[src/rtl/async_fifo_read_stream.sv]
// async_fifo_read_stream: drains the read side of an async FIFO into a valid/ready stream.
// A 2-entry skid buffer absorbs the FIFO's one-cycle read latency. Pops are issued on a
// credit basis, so a word is requested only when a buffer slot will be free for it.
module async_fifo_read_stream #(
   parameter int unsigned BITS     = 32,
   parameter int unsigned CNT_BITS = 16
) (
   input  logic                read_clk,
   input  logic                read_rst_n,
   input  logic                p_enable,
   input  logic                p_flush,
   output logic                p_fifo_read_en,
   input  logic                p_fifo_read_empty,
   input  logic [BITS-1:0]     p_fifo_read_data,
   output logic                p_out_valid,
   input  logic                p_out_ready,
   output logic [BITS-1:0]     p_out_data,
   output logic [CNT_BITS-1:0] p_count,
   output logic                p_idle
);

   logic [1:0]          r_occ;
   logic                r_inflight;
   logic [BITS-1:0]     r_mem [2];
   logic                r_head;
   logic                r_tail;
   logic [CNT_BITS-1:0] r_count;

   logic [1:0]          w_occ_d;
   logic [2:0]          w_pending;
   logic                w_fire;
   logic                w_pop;
   logic                w_capture;

   // Outputs come straight from registers; valid means the buffer holds a word.
   assign p_out_valid = (r_occ != 2'd0);
   assign p_out_data  = r_mem[r_head];
   assign p_count     = r_count;
   assign p_idle      = (r_occ == 2'd0) && !r_inflight;

   // Handshake decode and credit-based pop issue. A word leaving this cycle frees a slot,
   // hence the ready-to-read_en combinational path. Read enable is held low during reset.
   always_comb begin
      w_fire         = p_out_valid && p_out_ready && !p_flush;
      w_pending      = {1'b0, r_occ} + {2'b00, r_inflight};
      p_fifo_read_en = read_rst_n && p_enable && !p_flush && !p_fifo_read_empty &&
                       (w_pending < (3'd2 + {2'b00, w_fire}));
      w_pop          = p_fifo_read_en && !p_fifo_read_empty;
      // Flush discards the word currently on the FIFO data bus.
      w_capture      = r_inflight && !p_flush;
   end

   // Next buffer occupancy: capture adds, fire removes, flush empties.
   always_comb begin
      w_occ_d = r_occ;
      if (p_flush) begin
         w_occ_d = 2'd0;
      end else if (w_capture && !w_fire) begin
         w_occ_d = r_occ + 2'd1;
      end else if (!w_capture && w_fire) begin
         w_occ_d = r_occ - 2'd1;
      end
   end

   // Occupancy, in-flight flag and head/tail pointers.
   always_ff @(posedge read_clk or negedge read_rst_n) begin
      if (!read_rst_n) begin
         r_occ      <= 2'd0;
         r_inflight <= 1'b0;
         r_head     <= 1'b0;
         r_tail     <= 1'b0;
      end else begin
         r_occ      <= w_occ_d;
         r_inflight <= w_pop;
         if (p_flush) begin
            r_head <= 1'b0;
            r_tail <= 1'b0;
         end else begin
            if (w_capture) begin
               r_tail <= ~r_tail;
            end
            if (w_fire) begin
               r_head <= ~r_head;
            end
         end
      end
   end

   // Buffer storage: the in-flight word is written to the tail slot.
   always_ff @(posedge read_clk or negedge read_rst_n) begin
      if (!read_rst_n) begin
         r_mem[0] <= '0;
         r_mem[1] <= '0;
      end else if (w_capture) begin
         r_mem[r_tail] <= p_fifo_read_data;
      end
   end

   // Delivered-word counter, wrapping naturally at its width.
   always_ff @(posedge read_clk or negedge read_rst_n) begin
      if (!read_rst_n) begin
         r_count <= '0;
      end else if (w_fire) begin
         r_count <= r_count + 1'b1;
      end
   end

endmodule

[config.mk]
export PLATFORM = ihp-sg13g2
export DESIGN_NAME = async_fifo_read_stream
export DESIGN_NICKNAME = d
export VERILOG_FILES = /design/src/rtl/async_fifo_read_stream.sv
export SDC_FILE = /design/constraint.sdc
export NUM_CORES = 1
export LEC_CHECK = 0
export ABC_AREA = 1
export BUFFER_PORTS_ARGS = -buffer_cell sg13g2_buf_2
export CAP_MARGIN = 20
export CORE_MARGIN = 18
export CORE_UTILIZATION = 58
export CTS_CLUSTER_SIZE = 7
export DETAILED_ROUTE_END_ITERATION = 10
export GPL_TIMING_DRIVEN = 1
export MAX_ROUTING_LAYER = Metal4
export PLACE_DENSITY = 0.86
export RECOVER_POWER = 100
export SYNTH_ARGS = -nofsm -noshare
export SYNTH_HDL_FRONTEND = slang
export SYNTH_SLANG_ARGS = --single-unit
[constraint.sdc]
create_clock -name read_clk -period 3.6 [get_ports read_clk]
set_input_delay 0.18 -clock read_clk [delete_from_list [all_inputs] [get_ports read_clk]]
set_output_delay 0.18 -clock read_clk [all_outputs]
set_load 0.01 [all_outputs]
==> results.sh <==
export IMPL_status="complete, but fails checks"
export IMPL_failed_checks="max-fanout violations"
export IMPL_vias=2847
export IMPL_nWellTaps=0
export IMPL_pre_cts_ws_ns=2.08
export IMPL_io_buffers=88
export IMPL_finish_utilization_pct=70.5
export IMPL_max_cap_violations=0
export IMPL_drv_fanout=1
export IMPL_numCtsBuffers=17
export IMPL_fp_dieW_um=145
export IMPL_post_route_worst_setup_slack_ns=1.56
export IMPL_num_rows=28
export IMPL_hold_path_startpoint="p_enable"
export IMPL_syn_inst=378
export IMPL_clk_path_buf_depth=2
export IMPL_gp_congestion=0.648
export IMPL_ir_worst_vdd_v=0.00729
export IMPL_slowest_delay_ns=0.30
export IMPL_wirelength_um=11900
export IMPL_p_total_mw=2.82
export IMPL_ant_nets=0
export IMPL_cts_root_buf="buf_4"
export IMPL_wl_metal2_um=6570
export IMPL_core_um2=11500
export IMPL_ys_ff_latch=85
export IMPL_wl_metal3_um=5210
export IMPL_grt_max_degree=17
export IMPL_hold_buffers=0
export IMPL_nets=540
export IMPL_max_freq_mhz=491
export IMPL_diodes=0
export IMPL_overflow=0
export IMPL_ys_seq_area_share_pct=60.7
export IMPL_r2r_setup_slack_ns=1.56
export IMPL_p_leak_nw=255
export IMPL_fp_dieArea_um2=20900
export IMPL_insertion_delay_ns=0.33
export IMPL_first_global_vias=2972
export IMPL_clock_skew_ns=0.00290
export IMPL_max_slew_margin_pct=87.9
export IMPL_timing_final_crit_period_ns=2.04
export IMPL_post_synth_num_cell_types=19
export IMPL_synth_fp_nets=416
export IMPL_cts_sinks=85
export IMPL_initial_core_util_pct=59.7
export IMPL_r2r_start="r_occ[0]"
export IMPL_grt_setup_unrepaired="no"
export IMPL_slew_viol_final=0
export IMPL_worstMarginPinSlew_ns=0.302
export IMPL_postSynthAreaPerCell_um2=18.1
export IMPL_grt_usage_pct=11.1
export IMPL_dr_pass1_iters=4
export IMPL_ctsResizeCount=0
export IMPL_hold_violations=0
export IMPL_top_layer="Metal4"
export IMPL_post_cts_setup_buffer_count=0
export IMPL_drt_iter0_drc=140
export IMPL_worstSetupStartpoint="r_occ[0]"
export IMPL_avgRoutedWirePerCell_um=23.3
export IMPL_arrival_ns=2.25
export IMPL_path_cells="inv_1 > nand2_1 > nand2_1 > nor2_1 > inv_1 > nor3_1 > nand3_1 > nor3_1 > nand3_1 > xnor2_1"
export IMPL_drc=0
export IMPL_finalSetupViolCount=0
export IMPL_vias_per_cell=5.57
export IMPL_final_area_um2=8090
export IMPL_powerDensity_nw_per_um2=349
export IMPL_area_growth_pct=18.0
export IMPL_path_buf_inv=2
export IMPL_ctsHtreeMaxLevel=4
export IMPL_antenna_found_initial=0
export IMPL_synth_area_um2=6860
export IMPL_hold_path_class="in -> reg"
export IMPL_endpoint_kind="register"
export IMPL_crit_family="simple AND/OR/NAND/NOR gates"
export IMPL_cpMaxStageDelayCell="nor3_1"
export IMPL_worstPathRequired_ns=3.81
export IMPL_dr_wl_metal4_um=130
export IMPL_die_h_um=145
export IMPL_worst_hold_slack_ns=0.0420
export IMPL_setup_tns_final_ns=0
export IMPL_yosys_warnings=1
export IMPL_cts_clk_slew_worst_paths_ns=0.03
export IMPL_worstPathMaxFanout=6
export IMPL_placed_cell_area_um2=7780
export IMPL_cts_tree="built"
export IMPL_finalCritPeriodShare_pct=56.6
export IMPL_final_cells=511
export IMPL_criticalPathCategory="reg -> reg"
export IMPL_post_place_cells=483
export IMPL_dpl_hpwl_um=9370
export IMPL_drive_above_1_share_pct=10.8
export IMPL_grt_pass1_wl_um=19100
export IMPL_start_kind="register"
export IMPL_io_pin_count=89
-- sequential cells by signal (all words and copies together), names as in the netlist --
signal	cells
r_tail	1
r_mem	64
r_inflight	1
r_head	1
p_count	16
r_occ	2
-- kinds of logic (layout without fill, tap and decap cells) --
kind of cell / count (synthesis) / in the layout / share of synthesized area [%]
and+or+nand+nor: 109 / 109 / 12.6
AOI/OAI and AO/OA: 77 / 77 / 10.2
DFF: 85 / 85 / 60.7
xor gates and xnor gates: 10 / 10 / 2.12
buffers and inverters: 65 / 198 / 5.87
muxes: 32 / 32 / 8.47
-- layout make-up --
class	instances	area, um^2
timing repair buffer	123	958
sequential	85	4160
clock inverter	11	59.9
inverter	47	261
fill	555	3390
multi-input combinational	228	2260
clock buffer	17	392
-- worst paths after layout --
check,endpoint,depth (start not counted)
min reg2reg,p_count[15],1
max reg2reg,p_count[15],10
min in group asynchronous,p_count[6],2
min,r_inflight,3
max,p_count[15],10
max in group asynchronous,r_mem[15],5
-- tightest hold or removal path: cells and delay by family --
family	cells	cell delay [ns]
buf+inv	1	0.06
compound gates	1	0.05
simple gates	1	0.04
-- Yosys cell counts (all sizes together) --
master / n / area share [%]
inv: 47 / 4.0
nand4: 3 / 0.48
o21ai: 72 / 9.5
xor2: 2 / 0.42
nand2b: 1 / 0.13
a21oi: 5 / 0.66
mux2: 32 / 8.5
dfrbpq: 85 / 61
nor2: 12 / 1.3
nor3: 6 / 1.1
buf: 18 / 1.9
xnor2: 8 / 1.7
nor2b: 3 / 0.40
nand3: 6 / 0.79
nand2: 78 / 8.4
-- placed cells by master (no fill, tap or decap), types with 2 or more instances in the layout --
master,synthesis,layout
buf_1,18,87
dfrbpq_1,85,85
nand2_1,75,77
o21ai_1,72,72
inv_1,44,57
buf_2,0,36
mux2_1,32,32
buf_8,0,16
nor2_1,11,12
xnor2_1,8,8
nand3_1,6,6
nor3_1,3,6
a21oi_1,5,5
nand4_1,3,3
nor2b_1,3,3
xor2_1,2,2
-- routing by layer --
| metal | vias to the layer above | GRT usage (%) |
|---|---|---|
| Metal5 | - | - |
| Metal4 | 0 | 0 |
| Metal3 | 22 | 12.1 |
| Metal2 | 1277 | 20.7 |
| Metal1 | 1548 | - |
-- power breakdown --
part | internal (mW) | switching, mW
combinational | 0.269 | 0.281
clock | 0.344 | 0.239
sequential | 1.60 | 0.0914
total | 2.21 | 0.611
No activity file was read; power rests on OpenSTA's default activity.
